[src/rtl/mul_reservation_station.sv]
// -----------------------------------------------------------------------------
// mul_reservation_station
//
// Issue-side front end of the Tomasulo multiplier path. Holds pending multiply
// instructions and snoops the common data bus (CDB) for missing operands. It
// dispatches one ready instruction at a time to the multiplier and frees that
// entry when the result for its tag is broadcast on the CDB.
//
// Ports:
//   clk, rst_n             rising-edge clock, asynchronous active-low reset
//   issue_valid            decoder presents a MUL instruction
//   issue_ready            at least one entry free (combinational)
//   issue_tag              tag the presented instruction will get (000 = full)
//   issue_q1/q2            producer tags of the operands (000 = value valid)
//   issue_v1/v2            operand values, used where the matching q is 000
//   cdb_valid/tag/data     common data bus broadcast
//   MUL_Status             multiplier busy (1) / idle (0)
//   MUL_Tag_ip             registered dispatch tag (000 = no dispatch)
//   Source_Reg1/2          registered dispatched operands
//   rs_busy                per-entry occupied flags
// -----------------------------------------------------------------------------
module mul_reservation_station #(
    parameter int         NUM_ENTRIES = 2,
    parameter logic [2:0] TAG_BASE    = 3'd4,
    parameter int         DATA_W      = 8
) (
    input  logic                   clk,
    input  logic                   rst_n,
    input  logic                   issue_valid,
    output logic                   issue_ready,
    output logic [2:0]             issue_tag,
    input  logic [2:0]             issue_q1,
    input  logic [2:0]             issue_q2,
    input  logic [DATA_W-1:0]      issue_v1,
    input  logic [DATA_W-1:0]      issue_v2,
    input  logic                   cdb_valid,
    input  logic [2:0]             cdb_tag,
    input  logic [DATA_W-1:0]      cdb_data,
    input  logic                   MUL_Status,
    output logic [2:0]             MUL_Tag_ip,
    output logic [DATA_W-1:0]      Source_Reg1,
    output logic [DATA_W-1:0]      Source_Reg2,
    output logic [NUM_ENTRIES-1:0] rs_busy
);

    localparam int IDX_W = (NUM_ENTRIES > 1) ? $clog2(NUM_ENTRIES) : 1;

    typedef enum logic [1:0] {
        S_IDLE,
        S_ISSUE,
        S_WAIT
    } state_t;

    function automatic logic [2:0] tag_of(input logic [IDX_W-1:0] idx);
        return TAG_BASE + 3'(idx);
    endfunction

    // Entry storage
    logic [NUM_ENTRIES-1:0] busy;
    logic [NUM_ENTRIES-1:0] dispatched;
    logic [2:0]             q1 [NUM_ENTRIES];
    logic [2:0]             q2 [NUM_ENTRIES];
    logic [DATA_W-1:0]      v1 [NUM_ENTRIES];
    logic [DATA_W-1:0]      v2 [NUM_ENTRIES];

    state_t           state, state_next;
    logic [IDX_W-1:0] inflight_idx;

    // Selection logic
    logic [NUM_ENTRIES-1:0] ready;
    logic                   alloc_found;
    logic [IDX_W-1:0]       alloc_idx;
    logic                   ready_found;
    logic [IDX_W-1:0]       ready_idx;
    logic                   do_alloc;
    logic                   do_dispatch;
    logic                   do_free;
    logic                   bypass1;
    logic                   bypass2;

    // NOTE: every signal driven from always_comb gets a default before any
    // conditional assignment, so no path leaves it unassigned (no latch).
    always_comb begin
        alloc_found = 1'b0;
        alloc_idx   = '0;
        ready_found = 1'b0;
        ready_idx   = '0;
        ready       = '0;
        // Scan high-to-low so the last hit is the lowest index.
        for (int i = NUM_ENTRIES - 1; i >= 0; i--) begin
            ready[i] = busy[i] && !dispatched[i] && (q1[i] == 3'b000) && (q2[i] == 3'b000);
            if (!busy[i]) begin
                alloc_found = 1'b1;
                alloc_idx   = IDX_W'(i);
            end
            if (ready[i]) begin
                ready_found = 1'b1;
                ready_idx   = IDX_W'(i);
            end
        end
    end

    assign issue_ready = alloc_found;
    assign issue_tag   = alloc_found ? tag_of(alloc_idx) : 3'b000;
    assign rs_busy     = busy;

    assign do_alloc    = issue_valid && alloc_found;
    assign do_dispatch = (state == S_IDLE) && !MUL_Status && ready_found;
    assign do_free     = (state == S_WAIT) && cdb_valid && (cdb_tag == tag_of(inflight_idx));

    // Same-cycle CDB bypass for an operand still pending at issue time.
    assign bypass1 = cdb_valid && (issue_q1 != 3'b000) && (cdb_tag == issue_q1);
    assign bypass2 = cdb_valid && (issue_q2 != 3'b000) && (cdb_tag == issue_q2);

    // Dispatch FSM: next-state logic
    always_comb begin
        state_next = state;
        unique case (state)
            S_IDLE:  if (do_dispatch) state_next = S_ISSUE;
            S_ISSUE: state_next = S_WAIT;
            S_WAIT:  if (do_free) state_next = S_IDLE;
            default: state_next = S_IDLE;
        endcase
    end

    // NOTE: sequential state uses non-blocking assignments so every register
    // samples pre-edge values regardless of statement order.
    always_ff @(posedge clk or negedge rst_n) begin
        if (!rst_n) state <= S_IDLE;
        else        state <= state_next;
    end

    // Entry array, dispatch registers. Later assignments in this block take
    // priority: snoop, then free, then allocation (allocation wins).
    // NOTE: the entry array is reset in full; it is small, and resetting the
    // operand fields keeps dispatched values deterministic after reset.
    always_ff @(posedge clk or negedge rst_n) begin
        if (!rst_n) begin
            busy         <= '0;
            dispatched   <= '0;
            inflight_idx <= '0;
            MUL_Tag_ip   <= 3'b000;
            Source_Reg1  <= '0;
            Source_Reg2  <= '0;
            for (int i = 0; i < NUM_ENTRIES; i++) begin
                q1[i] <= 3'b000;
                q2[i] <= 3'b000;
                v1[i] <= '0;
                v2[i] <= '0;
            end
        end else begin
            // Operand snoop on every busy entry; both operands may capture.
            for (int i = 0; i < NUM_ENTRIES; i++) begin
                if (busy[i] && cdb_valid) begin
                    if ((q1[i] != 3'b000) && (cdb_tag == q1[i])) begin
                        v1[i] <= cdb_data;
                        q1[i] <= 3'b000;
                    end
                    if ((q2[i] != 3'b000) && (cdb_tag == q2[i])) begin
                        v2[i] <= cdb_data;
                        q2[i] <= 3'b000;
                    end
                end
            end

            if (do_dispatch) begin
                MUL_Tag_ip              <= tag_of(ready_idx);
                Source_Reg1             <= v1[ready_idx];
                Source_Reg2             <= v2[ready_idx];
                dispatched[ready_idx]   <= 1'b1;
                inflight_idx            <= ready_idx;
            end else if (state == S_ISSUE) begin
                // Tag is a one-cycle pulse; operands stay put.
                MUL_Tag_ip <= 3'b000;
            end

            if (do_free) begin
                busy[inflight_idx]       <= 1'b0;
                dispatched[inflight_idx] <= 1'b0;
            end

            if (do_alloc) begin
                busy[alloc_idx]       <= 1'b1;
                dispatched[alloc_idx] <= 1'b0;
                q1[alloc_idx]         <= bypass1 ? 3'b000 : issue_q1;
                v1[alloc_idx]         <= bypass1 ? cdb_data : issue_v1;
                q2[alloc_idx]         <= bypass2 ? 3'b000 : issue_q2;
                v2[alloc_idx]         <= bypass2 ? cdb_data : issue_v2;
            end
        end
    end

endmodule

[config.mk]
export PLATFORM = ihp-sg13g2
export DESIGN_NAME = mul_reservation_station
export DESIGN_NICKNAME = d
export VERILOG_FILES = /design/src/rtl/mul_reservation_station.sv
export SDC_FILE = /design/constraint.sdc
export NUM_CORES = 1
export LEC_CHECK = 0
export BUFFER_PORTS_ARGS = -buffer_cell sg13g2_buf_2
export CAP_MARGIN = 20
export CORE_UTILIZATION = 23
export DETAILED_ROUTE_END_ITERATION = 10
export GPL_ROUTABILITY_DRIVEN = 0
export PLACE_DENSITY = 0.35
export SETUP_SLACK_MARGIN = 0.2
export SYNTH_ARGS = -nofsm -noshare
export SYNTH_HDL_FRONTEND = slang
export SYNTH_SLANG_ARGS = --single-unit
[constraint.sdc]
create_clock -name clk -period 1.52 [get_ports clk]
set_clock_uncertainty 0.15 [all_clocks]
set_input_delay 0.076 -clock clk [delete_from_list [all_inputs] [get_ports clk]]
set_output_delay 0.076 -clock clk [all_outputs]
set_load 0.01 [all_outputs]
## Word level (Yosys, flattened, before mapping)

Index checks and enable logic that the tools add are counted.

| storage, ports and cells | value |
|---|---|
| bits in registers | 70 |
| bits in latches | 0 |
| RAM bits | 0 |
| bits in read-only memories | 0 |
| input port bits | 38 |
| output and inout port bits | 25 |
| logic and storage cells | 149 |
| memories | 0 |

| cells by class | value |
|---|---|
| add/subtract/negate cells | 3 |
| multipliers | 0 |
| div/mod/pow operators | 0 |
| order comparisons | 9 |
| equality and inequality tests | 11 |
| shift-type cells | 0 |
| muxes and demuxes | 61 |
| bitwise operators | 9 |
| reduce and logical (&&, ||, !) cells | 41 |

Operators with widths:

| cell | number |
|---|---|
| $mux W8 | 17 |
| $mux W3 | 14 |
| $bwmux W16 | 2 |
| $mux W16 | 2 |
| $logic_and A1 B1 Y1 | 25 |
| $eq A3 B3 Y1 | 7 |
| $reduce_bool A3 Y1 | 6 |
| $mux W2 | 7 |
| $bwmux W6 | 2 |
| $logic_not A3 Y1 | 4 |
| $mux W6 | 2 |
| $add A3 B1 Y3 const A | 3 |
| $mux W1 | 9 |
| $demux W8 S1 | 1 |
| $and A2 B2 Y2 | 3 |
| $lt A1 B2 Y1 const B | 3 |
| $pmux W2 S3 | 1 |
| $ge A2 B2 Y1 const B | 2 |
| $ne A2 B2 Y1 const B | 2 |
| $not A1 Y2 | 2 |
| $not A2 Y2 | 2 |
| $or A2 B2 Y2 | 2 |
| $demux W1 S1 | 3 |
| $demux W3 S1 | 1 |
| other kinds (8) | 12 |

## Logic depth before layout (Yosys ltp)

Gate-level depths: netlist of run 1.

| logic depth | value |
|---|---|
| depth in word-level cells | 16 |
| depth in mapped cells | 8 |
| mapped depth without buffers | 5 |

## Least setup slack after synthesis of run 1

OpenSTA, ideal clock, no wires.

| path | value |
|---|---|
| kind | reg-to-reg |
| start point | register busy[1] (netlist: rs_busy[1]) |
| end point | register Source_Reg1[0] |
| library setup time | 128 ps |
| arrival | 956 ps |
| data required time | 1242 ps |
| slack | 286 ps |
| cell stages (with the launch flop) | 7 |
| buffers on the path | 1 |
| period minus slack after synthesis | 1234 ps |
| cells stage by stage | dfrbpq_1 > nor2b_1 > nand4_1 > nor2b_2 > buf_2 > a22oi_1 > o21ai_1 |

| on the way | value |
|---|---|
| cells in the longest elaborated chain, start to end | 9 |
| elaborated cells on any way between the ends | 11 |
| classes of those cells | 6 x mux; 1 x bitwise; 4 x reduce/logical |

RTL lines:

| what | line | source |
|---|---|---|
| start: declaration | 59 | `logic [NUM_ENTRIES-1:0] busy;` |
| start signal: assignment | 139 | `busy <= '0;` |
| start signal: indexed assignment | 178 | `busy[inflight_idx] <= 1'b0;` |
| start signal: indexed assignment | 183 | `busy[alloc_idx] <= 1'b1;` |
| $logic_and A1 B1 Y1 * (3 in series) | 91 | `ready[i] = busy[i] && !dispatched[i] && (q1[i] == 3'b000) && (q2[i] == 3'b000);` |
| $mux W1 * | 96 | `if (ready[i]) begin` |
| $mux W1 | 96 |  |
| $not A1 Y2 (not written as such) | 168 | `Source_Reg1 <= v1[ready_idx];` |
| $mux W8 (not written as such) (3 in series) | 168 |  |
| end signal: assignment | 168 |  |
| end: declaration | 41 | `output logic [DATA_W-1:0] Source_Reg1,` |

Every way passes the cells marked *; elsewhere a longest branch is shown, timed or not. The select of a mux whose other input is x is not followed.
A chain may end at the register's enable or synchronous reset.

## Worst setup path in the final report of run 1

| path | value |
|---|---|
| start point | register q2[5] (netlist bit) |
| end point | register Source_Reg1[4] |

| on the way | value |
|---|---|
| cells in the longest elaborated chain, start to end | 7 |
| elaborated cells on any way between the ends | 9 |
| classes of those cells | 5 x mux; 1 x bitwise; 3 x reduce/logical |

RTL lines:

| what | line | source |
|---|---|---|
| start: declaration | 62 | `logic [2:0] q2 [NUM_ENTRIES];` |
| start signal: indexed assignment | 187 | `q2[alloc_idx] <= bypass2 ? 3'b000 : issue_q2;` |
| $logic_not A3 Y1 * | 91 |  |
| $logic_and A1 B1 Y1 * | 91 |  |
| $mux W1 | 96 |  |
| $not A1 Y2 (not written as such) | 168 |  |
| $mux W8 (not written as such) (3 in series) | 168 |  |

Marked as above.

==> impl_summary.log, run 1 <==
INFO  metric status = complete, but fails checks
INFO  metric violations = max-fanout violations
INFO  metric critical_path.n_buffers_inverters = 1
INFO  metric fmaxAchievable = roughly 0.75 GHz
INFO  metric drv_fanout = 1
INFO  metric relSlewSlack = 0.9088
INFO  metric yosys.area.top_type_share = 0.5203
INFO  metric yosys_warnings = 1
INFO  metric fp.dieArea = slightly above 40000 um^2
INFO  metric track_usage = 0.05549
INFO  metric post_placement_cell_area = just over 7000 um^2
INFO  metric synth.cell_area = between 6000 and 7000 um^2
INFO  metric fp.coreArea = roughly 28000 um^2
INFO  metric hold_violations = 0
INFO  metric grt_pass1_vias = roughly 3500
INFO  metric static-leakage-power = between 1000 and 1500 nW
INFO  metric synth_top_area_cell = sg13g2_dfrbpq_1
INFO  metric post-route-worst-setup-slack = about 0.19 ns
INFO  metric fillers = between 1500 and 2000
INFO  metric avgSynthCellArea = roughly 16 um^2
INFO  metric crit_fanout = 8
INFO  metric cts_root_buffer = sg13g2_buf_8
INFO  metric end_kind = register
INFO  metric port_buffers = 60
INFO  metric wl_per_cell = between 30 and 40 um
INFO  metric wl = around 17 mm
INFO  metric fin_setup_tns = 0 ns
INFO  metric grt_start_max_net_pins = 17
INFO  metric synth.top_cells.by_count = sg13g2_inv_1 (85), sg13g2_dfrbpq_1 (69), sg13g2_o21ai_1 (39)
INFO  metric routed-via-count = ~3200
INFO  metric post-synth-top-count-cell = sg13g2_inv_1
INFO  metric final-max-slew-violation-count = 0
INFO  metric insertion_delay = about 0.30 ns
INFO  metric ff_latch_area = approximately 3400 um^2
INFO  metric slowest_stage = sg13g2_or4_1
INFO  metric grt-ovfl-total = 0
INFO  metric synth-seq-cells = ~70
INFO  metric post-layout-total-power = 8.389 mW
INFO  metric rsz_0062_raised_after_global_routing = true
INFO  metric taps_inserted = 0
INFO  metric antenna-diode-count = 0
INFO  metric setup_viol_count_final = 0
INFO  metric worstPathCellList = or3_1 > or4_1 > nor2_2 > buf_8 > a22oi_1 > o21ai_1
INFO  metric htree_levels = 4
INFO  metric wire_length_of_the_first_global_routing_pass = 24.79 mm
INFO  metric crit_path_start_kind = register
INFO  metric clock-sinks = slightly below 70
INFO  metric placed_cells_incl_taps = slightly below 500
INFO  metric fin_crit_sh = 0.8738
INFO  metric route.detailed.drc = 0
INFO  metric post_route_cells_drive_above_1_share = 0.2316
INFO  metric postLayoutCellArea = around 8700 um^2
INFO  metric required = 1.54 ns
INFO  metric ir_drop = 11090 uV
INFO  metric detailedRoute.firstIterationViolations = between 100 and 150
INFO  metric total_cts_buffers = 17
INFO  metric synth_area_leaders = sg13g2_dfrbpq_1 (52%), sg13g2_a221oi_1 (7.1%), sg13g2_inv_1 (7.1%)
INFO  metric multi_input_comb_area = ~2400 um^2
INFO  metric synth-main-ff-cell = sg13g2_dfrbpq_1
INFO  metric rows = 44
INFO  metric cts_max_path_buffers = 2
INFO  metric final.min_clock_period = between 1 and 1.5 ns
INFO  metric synth.yosys.seq_area_share = 0.5203
INFO  metric cts_tree = built
INFO  metric dp_slack = 0.06638 ns
INFO  metric detail-route-antenna-nets = 0
INFO  metric first_pass_iters = 4
INFO  metric layout-area-overhead-vs-synth = 34.57%
INFO  metric antenna_found_initial = 0
INFO  metric timing_worst_slew_pin_value = between 0.2 and 0.25 ns
INFO  metric routed_via_density = between 5 and 6
INFO  metric synth_cell_type_count = 37
INFO  metric synth_cells = 400
INFO  metric nets = roughly 590
INFO  metric die_boundary_width = slightly above 200 um
INFO  metric max_cap_violation_count = 0
INFO  metric worstPathArrival = ~1.4 ns
INFO  metric floorplan.die.height = 203.1 um
INFO  metric post_layout_nonfiller_instances = between 500 and 600
INFO  metric worst_path_dominant_cell_family = simple AND/OR/NAND/NOR gates
INFO  metric worst-setup-path-type = reg2reg
INFO  metric cts.clk_slew.worst_paths = approximately 0.030 ns
INFO  metric worst_hold_path_type = in2reg
INFO  metric hpwl = roughly 13 mm
INFO  metric critical-path-max-stage-delay = about 0.25 ns
INFO  metric start_util = 0.2332
INFO  metric power_density_normalized_to_cell_area = approximately 960 nW/um^2
INFO  metric boundaryPins = 63
[layout make-up]
cell class	count	area share
multi-input combinational	222	0.2731
clock inverter	11	0.006848
inverter	86	0.05458
sequential	69	0.3885
tie	2	0.001660
clock buffer	17	0.08570
timing repair buffer	150	0.1897
[through the flow]
| step | util | hold WS, ns |
|---|---|---|
| after floorplan | - | 0.02157 |
| after global placement | 0.2574 | 0.1108 |
| after detailed placement | 0.2574 | 0.1179 |
| after CTS | 0.3078 | 0.01546 |
| after global routing | 0.3138 | 0.04307 |
| final | 0.3138 | 0.02679 |
[metal layers]
layer / wire length, um / global-route usage / vias to the layer above
Metal1: - / - / 1726
Metal2: 8707 / 0.1280 / 1410
Metal3: 8040 / 0.09690 / 17
Metal4: 52 / 0 / 0
Metal5: 0 / 0 / -
[timing repair]
action	in CTS	in global routing
endpoints found under the setup margin	52	53
resized for setup	12	22
setup buffers	2	12
endpoints found under the hold margin	50	0
hold buffers	33	0
pin swaps	3	24
[cells in the final DEF, fill, tap and decap left out, types with 2 or more instances in the layout]
cell type,instances
sg13g2_a22oi_1,18
sg13g2_buf_4,6
sg13g2_xnor2_1,7
sg13g2_nor2_2,2
sg13g2_a21o_2,2
sg13g2_a21o_1,2
sg13g2_nand3_1,10
sg13g2_nand2b_1,3
sg13g2_nor4_1,5
sg13g2_buf_1,34
sg13g2_buf_2,71
sg13g2_nor2_1,21
sg13g2_xor2_1,10
sg13g2_o21ai_1,39
sg13g2_nor3_1,18
sg13g2_and2_2,3
sg13g2_nand4_1,4
sg13g2_dfrbpq_2,9
sg13g2_inv_2,2
sg13g2_and2_1,2
sg13g2_or2_1,3
sg13g2_buf_16,16
sg13g2_nor2b_1,3
sg13g2_a221oi_1,32
sg13g2_buf_8,7
sg13g2_nand2_1,13
sg13g2_nor3_2,4
sg13g2_inv_1,94
sg13g2_or3_1,3
sg13g2_dfrbpq_1,60
sg13g2_a21oi_1,8
sg13g2_tielo,2
sg13g2_dlygate4sd3_1,33
sg13g2_a21oi_2,2
[power by group]
group | internal [mW] | switching (mW) | total, mW
clock network | 1.59 | 0.683 | 2.28
logic | 1.01 | 1.10 | 2.10
registers | 3.65 | 0.351 | 4.01
[path summary, 6_finish.rpt]
kind / from / to / slack (ns) / cells after the start
min: cdb_valid / rs_busy[0] / 0.03 / 4
max reg2reg: q2[5] / Source_Reg1[4] / 0.19 / 6
min in group asynchronous: rst_n / v1[8] / 0.25 / 2
max in group asynchronous: rst_n / v2[11] / 0.51 / 4
max: q2[5] / Source_Reg1[4] / 0.19 / 6
min reg2reg: dispatched[1] / dispatched[1] / 0.14 / 2
[tightest hold or removal path: cells and delay by family]
kind | cells | cell delay [ns]
buffers and inverters | 1 | 0.11
and+or+nand+nor | 2 | 0.14
AOI/OAI and AO/OA | 1 | 0.08
[state kept, by name, summed over array words and instances (netlist names)]
signal and flops:
inflight_idx 1, state 2, rs_busy 2, v2 16
v1 16, q1 6, dispatched 2, q2 6
MUL_Tag_ip 2, Source_Reg1 8, Source_Reg2 8
[kinds of logic after synthesis]
family / Yosys count / synth area share
other: 1 / 0.001117
xor gates and xnor gates: 17 / 0.03798
DFF: 69 / 0.5203
buffers and inverters: 108 / 0.1145
and+or+nand+nor: 102 / 0.1475
AOI/OAI and AO/OA: 103 / 0.1786
Power figures use the tool's default switching activity.
==> inputs of run 2 (changes only) <==
- CTS_BUF_LIST: default -> sg13g2_buf_8
- CTS_CLUSTER_SIZE: default -> 4
- REMOVE_ABC_BUFFERS: default -> 1
==> run 2 against run 1 <==
The flow still finishes with violations (max-fanout violations). Non-clock buffer count down 1. Final area fell by 3.1%. Largest power group unchanged. Combinational power grew 3%. Count of clock-buffer cells in the layout is the same. Total power down 10%. Worst hold slack gained 0.043 ns. Sequential share of layout area increased by 1.2 points. Largest cell class unchanged. Critical endpoint is now Source_Reg2[2]. Die area stayed put.
==> impl_summary.log, run 2 (same netlist as run 1, synthesis figures left out) <==
INFO  metric power_density_normalized_to_cell_area = 890.5 nW/um^2 (-7.2%)
INFO  metric detail-route-antenna-nets = 0 (unchanged)
INFO  metric fillers = 1887 (+0.53%)
INFO  metric status = complete, but fails checks
INFO  metric hold_violations = 0 (unchanged)
INFO  metric worstSetupStartpoint = q2[5]
INFO  metric violations = max-fanout violations
INFO  metric layout-area-overhead-vs-synth = 30.35%
INFO  metric route.detailed.drc = 0 (unchanged)
INFO  metric start_util = 0.2332 (unchanged)
INFO  metric worst-setup-path-type = reg2reg
INFO  metric hold_ws = 0.06935 ns (+0.04257 ns)
INFO  metric wl = 16.55 mm (-1.5%)
INFO  metric crit_path_start_kind = register
INFO  metric cts_tree = built
INFO  metric first_pass_iters = 4 (unchanged)
INFO  metric detailedRoute.firstIterationViolations = 103 (-9.6%)
INFO  metric cts.clk_slew.worst_paths = 0.03 ns (about the same)
INFO  metric setup_viol_count_final = 0 (unchanged)
INFO  metric htree_levels = 4 (unchanged)
INFO  metric mostFrequentLayoutCells = sg13g2_inv_1 (96), sg13g2_buf_2 (69), sg13g2_dfrbpq_1 (61), sg13g2_o21ai_1 (39), sg13g2_buf_1 (34)
INFO  metric required = 1.47 ns (-0.07 ns)
INFO  metric rows = 44 (unchanged)
INFO  metric antenna_found_initial = 0 (unchanged)
INFO  metric die_boundary_width = 203.1 um (unchanged)
INFO  metric max_cap_violation_count = 0 (unchanged)
INFO  metric layout_top_registers = v1 (16), v2 (16)
INFO  metric fmaxAchievable = 0.7592 GHz (+0.84%)
INFO  metric ir_drop = 14250 uV (+28%)
INFO  metric r2r_end = Source_Reg2[2]
INFO  metric fin_setup_tns = 0 ns (unchanged)
INFO  metric insertion_delay = 0.23 ns (-0.07 ns)
INFO  metric total_cts_buffers = 17 (unchanged)
INFO  metric wl_per_cell = 29.76 um (-1.3%)
INFO  metric antenna-diode-count = 0 (unchanged)
INFO  metric worst_r2r_path_depth = 7 (+1)
INFO  metric end_kind = register
INFO  metric boundaryPins = 63 (unchanged)
INFO  metric post-layout-total-power = 7.542 mW (-10%)
INFO  metric taps_inserted = 0 (unchanged)
INFO  metric cts_root_buffer = sg13g2_buf_8
INFO  metric drv_fanout = 1 (unchanged)
INFO  metric timing_worst_slew_pin_value = 0.2728 ns (+0.04422 ns)
INFO  metric cts_max_path_buffers = 2 (unchanged)
INFO  metric worst_hold_path_type = in2async
INFO  metric clock-sinks = 69 (unchanged)
INFO  metric crit_fanout = 6 (-2)
INFO  metric crit-reg2reg-launch = q2[5]
INFO  metric hpwl = 12.59 mm (-0.26%)
INFO  metric fp.coreArea = 27860 um^2 (unchanged)
INFO  metric reg2reg_setup_slack = 0.20 ns (about the same)
INFO  metric post_route_cells_drive_above_1_share = 0.2338 (+0.002215)
INFO  metric static-leakage-power = 1261 nW (+1.1%)
INFO  metric routed_via_density = 5.682 (+0.37%)
INFO  metric wire_length_of_the_first_global_routing_pass = 24.93 mm (+0.55%)
INFO  metric floorplan.die.height = 203.1 um (unchanged)
INFO  metric worstPathArrival = 1.27 ns (-0.08 ns)
INFO  metric final-max-slew-violation-count = 0 (unchanged)
INFO  metric fp.dieArea = 41240 um^2 (unchanged)
INFO  metric routed-via-count = 3159 (+0.19%)
INFO  metric nets = 585 (-0.17%)
INFO  metric grt_start_max_net_pins = 17 (unchanged)
INFO  metric setup.worst_path.end = Source_Reg2[2]
INFO  metric grt-ovfl-total = 0 (unchanged)
INFO  metric final_common_cell = sg13g2_inv_1
INFO  metric track_usage = 0.05507 (-0.0004245)
INFO  metric rsz_0062_raised_after_global_routing = true
INFO  metric relSlewSlack = 0.8912 (-0.01764)
INFO  metric grt_pass1_vias = 3601 (+2.2%)
INFO  metric final.min_clock_period = 1.317 ns (-0.01100 ns)
INFO  metric postLayoutCoreUtil = 0.3040 (-0.009834)
INFO  metric fin_crit_sh = 0.8666 (-0.007236)
INFO  metric port_buffers = 60 (unchanged)
run 2: how the worst min path moves through the flow:
stage           startpoint       endpoint  slack, ns
6_report             rst_n         v1[14]       0.07
5_1_grt              rst_n          v1[5]       0.07
4_1_cts         MUL_Status   inflight_idx       0.06
3_5_place_dp   issue_q1[0]          q1[3]       0.12
3_3_place_gp   issue_q2[2]          q2[2]       0.12
2_1_floorplan        rst_n  MUL_Tag_ip[0]       0.02
run 2: through the flow:
step | cell area (um^2) | instances | setup slack (ns)
after floorplan | 6231 | 379 | 0.1584
after global placement | 7158 | 484 | 0.08836
after detailed placement | 7158 | 484 | 0.07672
after CTS | 8237 | 549 | 0.1806
after global routing | 8470 | 556 | 0.1465
final | 8470 | 556 | 0.2028
run 2: critical path, cell delays in order (launching register included):
cell and delay (ns):
sg13g2_dfrbpq_2 0.19, sg13g2_or3_1 0.16, sg13g2_or4_1 0.25, sg13g2_nor2b_2 0.12, sg13g2_buf_8 0.09, sg13g2_buf_2 0.09, sg13g2_a22oi_1 0.07, sg13g2_o21ai_1 0.07
run 2: layout make-up:
cell class	count	area (um^2)	area share
Timing Repair Buffer	149	1700	0.2007
Multi-Input combinational cell	222	2426	0.2864
Clock inverter	11	59.88	0.007069
Tie cell	2	14.52	0.001714
Sequential cell	69	3395	0.4008
Clock buffer	17	401.0	0.04734
Inverter	86	473.6	0.05591
run 2: power by group:
| group | switching, mW | internal [mW] | total, mW |
|---|---|---|---|
| combinational | 1.12 | 1.05 | 2.17 |
| sequential | 0.344 | 3.65 | 3.99 |
| clock | 0.540 | 0.834 | 1.38 |
run 2: repair_timing:
item / CTS / global route
resized for setup: 19 / 22
hold buffers: 31 / 0
setup buffers: 6 / 7
pin swaps: 4 / 25
hold endpoints to repair: 45 / 0
endpoints found under the setup margin: 44 / 50
run 2: layer usage:
| layer | routed length, um | global-route usage |
|---|---|---|
| Metal5 | 0 | 0 |
| Metal4 | 70 | 0 |
| Metal3 | 7735 | 0.09525 |
| Metal2 | 8742 | 0.1282 |
==> inputs of run 3 (changes only) <==
- REMOVE_ABC_BUFFERS: 1 -> default
==> run 3 against run 2 <==
The run still ends with max-fanout violations unresolved. Clock power about the same. Combinational power down 2%. First-iteration DRC count up 4.9%. Via count up 0.41%. Sequential cell count unchanged. Worst setup slack better by 0.017 ns. Final area down 1.1%. Non-clock buffer count down 5. Critical endpoint is now Source_Reg2[5]. Largest cell class unchanged. Highest routed layer unchanged.
==> impl_summary.log, run 3 (same netlist as run 1, synthesis figures left out) <==
INFO  metric boundaryPins = 63 (unchanged)
INFO  metric start_util = 0.2332 (unchanged)
INFO  metric worst-setup-path-type = reg2reg
INFO  metric grt_start_max_net_pins = 17 (unchanged)
INFO  metric max_cap_violation_count = 0 (unchanged)
INFO  metric cts_root_buffer = sg13g2_buf_8
INFO  metric track_usage = 0.05620 (+0.001132)
INFO  metric fp.coreArea = 27860 um^2 (unchanged)
INFO  metric nets = 580 (-0.85%)
INFO  metric dp_slack = 0.06638 ns (-0.01034 ns)
INFO  metric antenna-diode-count = 0 (unchanged)
INFO  metric taps_inserted = 0 (unchanged)
INFO  metric crit_fanout = 5 (-1)
INFO  metric wl_per_cell = 30.52 um (+2.6%)
INFO  metric wire_length_of_the_first_global_routing_pass = 25.01 mm (+0.35%)
INFO  metric floorplan.die.height = 203.1 um (unchanged)
INFO  metric detail-route-antenna-nets = 0 (unchanged)
INFO  metric final_common_cell = sg13g2_inv_1
INFO  metric power_density_normalized_to_cell_area = 897.6 nW/um^2 (+0.80%)
INFO  metric static-leakage-power = 1258 nW (-0.25%)
INFO  metric fp.dieArea = 41240 um^2 (unchanged)
INFO  metric port_buffers = 60 (unchanged)
INFO  metric post-route-worst-setup-slack = 0.2196 ns (+0.01678 ns)
INFO  metric metal3RoutedLength = 7.989 mm (+3.3%)
INFO  metric first_pass_iters = 4 (unchanged)
INFO  metric rsz_0062_raised_after_global_routing = true
INFO  metric dr_wl_metal4 = 66 um (-5.7%)
INFO  metric total_cts_buffers = 17 (unchanged)
INFO  metric ir_drop = 13230 uV (-7.1%)
INFO  metric status = complete, but fails checks
INFO  metric mostFrequentLayoutCells = sg13g2_inv_1 (95), sg13g2_buf_2 (70), sg13g2_dfrbpq_1 (63), sg13g2_o21ai_1 (39)
INFO  metric cts.clk_slew.worst_paths = 0.03 ns (about the same)
INFO  metric setup_viol_count_final = 0 (unchanged)
INFO  metric violations = max-fanout violations
INFO  metric detailedRoute.firstIterationViolations = 108 (+4.9%)
INFO  metric route.detailed.drc = 0 (unchanged)
INFO  metric wl = 16.82 mm (+1.6%)
INFO  metric relSlewSlack = 0.9089 (+0.01773)
INFO  metric final.min_clock_period = 1.300 ns (-0.01678 ns)
INFO  metric insertion_delay = 0.23 ns (about the same)
INFO  metric layout-area-overhead-vs-synth = 28.96%
INFO  metric fin_setup_tns = 0 ns (unchanged)
INFO  metric rows = 44 (unchanged)
INFO  metric worst_hold_path_type = in2reg
INFO  metric crit_path_start_kind = register
INFO  metric antenna_found_initial = 0 (unchanged)
INFO  metric timing_worst_slew_pin_value = 0.2284 ns (-0.04446 ns)
INFO  metric hold_violations = 0 (unchanged)
INFO  metric route.layer.metal2.wl = 8.762 mm (+0.23%)
INFO  metric post_route_cells_drive_above_1_share = 0.2305 (-0.003323)
INFO  metric final-max-slew-violation-count = 0 (unchanged)
INFO  metric postLayoutCoreUtil = 0.3007 (-0.003256)
INFO  metric hpwl = 12.62 mm (+0.26%)
INFO  metric required = 1.47 ns (about the same)
INFO  metric fin_crit_sh = 0.8556 (-0.01104)
INFO  metric layout_top_registers = v1 (16), v2 (16)
INFO  metric hold_ws = 0.06000 ns (-0.009354 ns)
INFO  metric cts_tree = built
INFO  metric grt-ovfl-total = 0 (unchanged)
INFO  metric fmaxAchievable = 0.7690 GHz (+1.3%)
INFO  metric drv_fanout = 1 (unchanged)
INFO  metric htree_levels = 4 (unchanged)
INFO  metric routed-via-count = 3172 (+0.41%)
INFO  metric worstPathArrival = 1.25 ns (-0.02 ns)
INFO  metric clock-sinks = 69 (unchanged)
INFO  metric end_kind = register
INFO  metric grt_pass1_vias = 3548 (-1.5%)
INFO  metric routed_via_density = 5.757 (+1.3%)
INFO  metric die_boundary_width = 203.1 um (unchanged)
INFO  metric cts_max_path_buffers = 2 (unchanged)
[run 3: metal layers]
layer | vias to the layer above | share of wire | global-route usage
Metal5 | - | 0 | 0
Metal3 | 14 | 0.47 | 0.09541
Metal2 | 1447 | 0.52 | 0.1332
Metal1 | 1711 | - | -
Metal4 | 0 | 0.0039 | 0
[run 3: cell type report]
| cell class | count | area (um^2) |
|---|---|---|
| Fill cell | 1909 | 19480 |
| Sequential cell | 69 | 3391 |
| Multi-Input combinational cell | 222 | 2410 |
| Timing Repair Buffer | 144 | 1628 |
| Inverter | 86 | 475.4 |
| Clock buffer | 17 | 401.0 |
| Clock inverter | 11 | 59.88 |
| Tie cell | 2 | 14.52 |
[run 3: timing repair]
action	4_1_cts	5_1_grt
setup endpoints to repair	52	50
gates resized for setup	20	12
endpoints found under the hold margin	49	0
hold buffers	32	0
setup buffers	5	4
pin swaps	3	7
[run 3: final timing paths]
kind | start | end | slack [ns] | cells past startpoint
worst max-delay path | q1[3] | Source_Reg2[5] | 0.22 | 8
worst min-delay path | cdb_tag[2] | rs_busy[0] | 0.06 | 4
worst max register to register | q1[3] | Source_Reg2[5] | 0.22 | 8
worst min register to register | dispatched[1] | dispatched[1] | 0.14 | 2
max in group asynchronous | rst_n | v2[11] | 0.44 | 4
min in group asynchronous | rst_n | v1[9] | 0.31 | 2
[run 3: critical path, cell delays in order, from the launching register on]
cell and delay (ns):
sg13g2_dfrbpq_2 0.20, sg13g2_or3_1 0.17, sg13g2_or4_1 0.22, sg13g2_nor2_2 0.09
sg13g2_buf_8 0.10, sg13g2_buf_1 0.07, sg13g2_buf_1 0.06, sg13g2_a22oi_1 0.07
sg13g2_o21ai_1 0.04
[run 3: metrics by stage]
stage	cells	total power, mW	area [um^2]
final	551	7.521	8379
after global routing	551	7.944	8379
after CTS	547	7.524	8265
after detailed placement	482	5.984	7171
after global placement	482	5.977	7171
after floorplan	401	5.141	6505
[run 3: report_power, final]
group	total [mW]	switching (mW)	internal (mW)
Combinational	2.13	1.11	1.02
Sequential	4.00	0.355	3.65
Clock	1.39	0.553	0.835
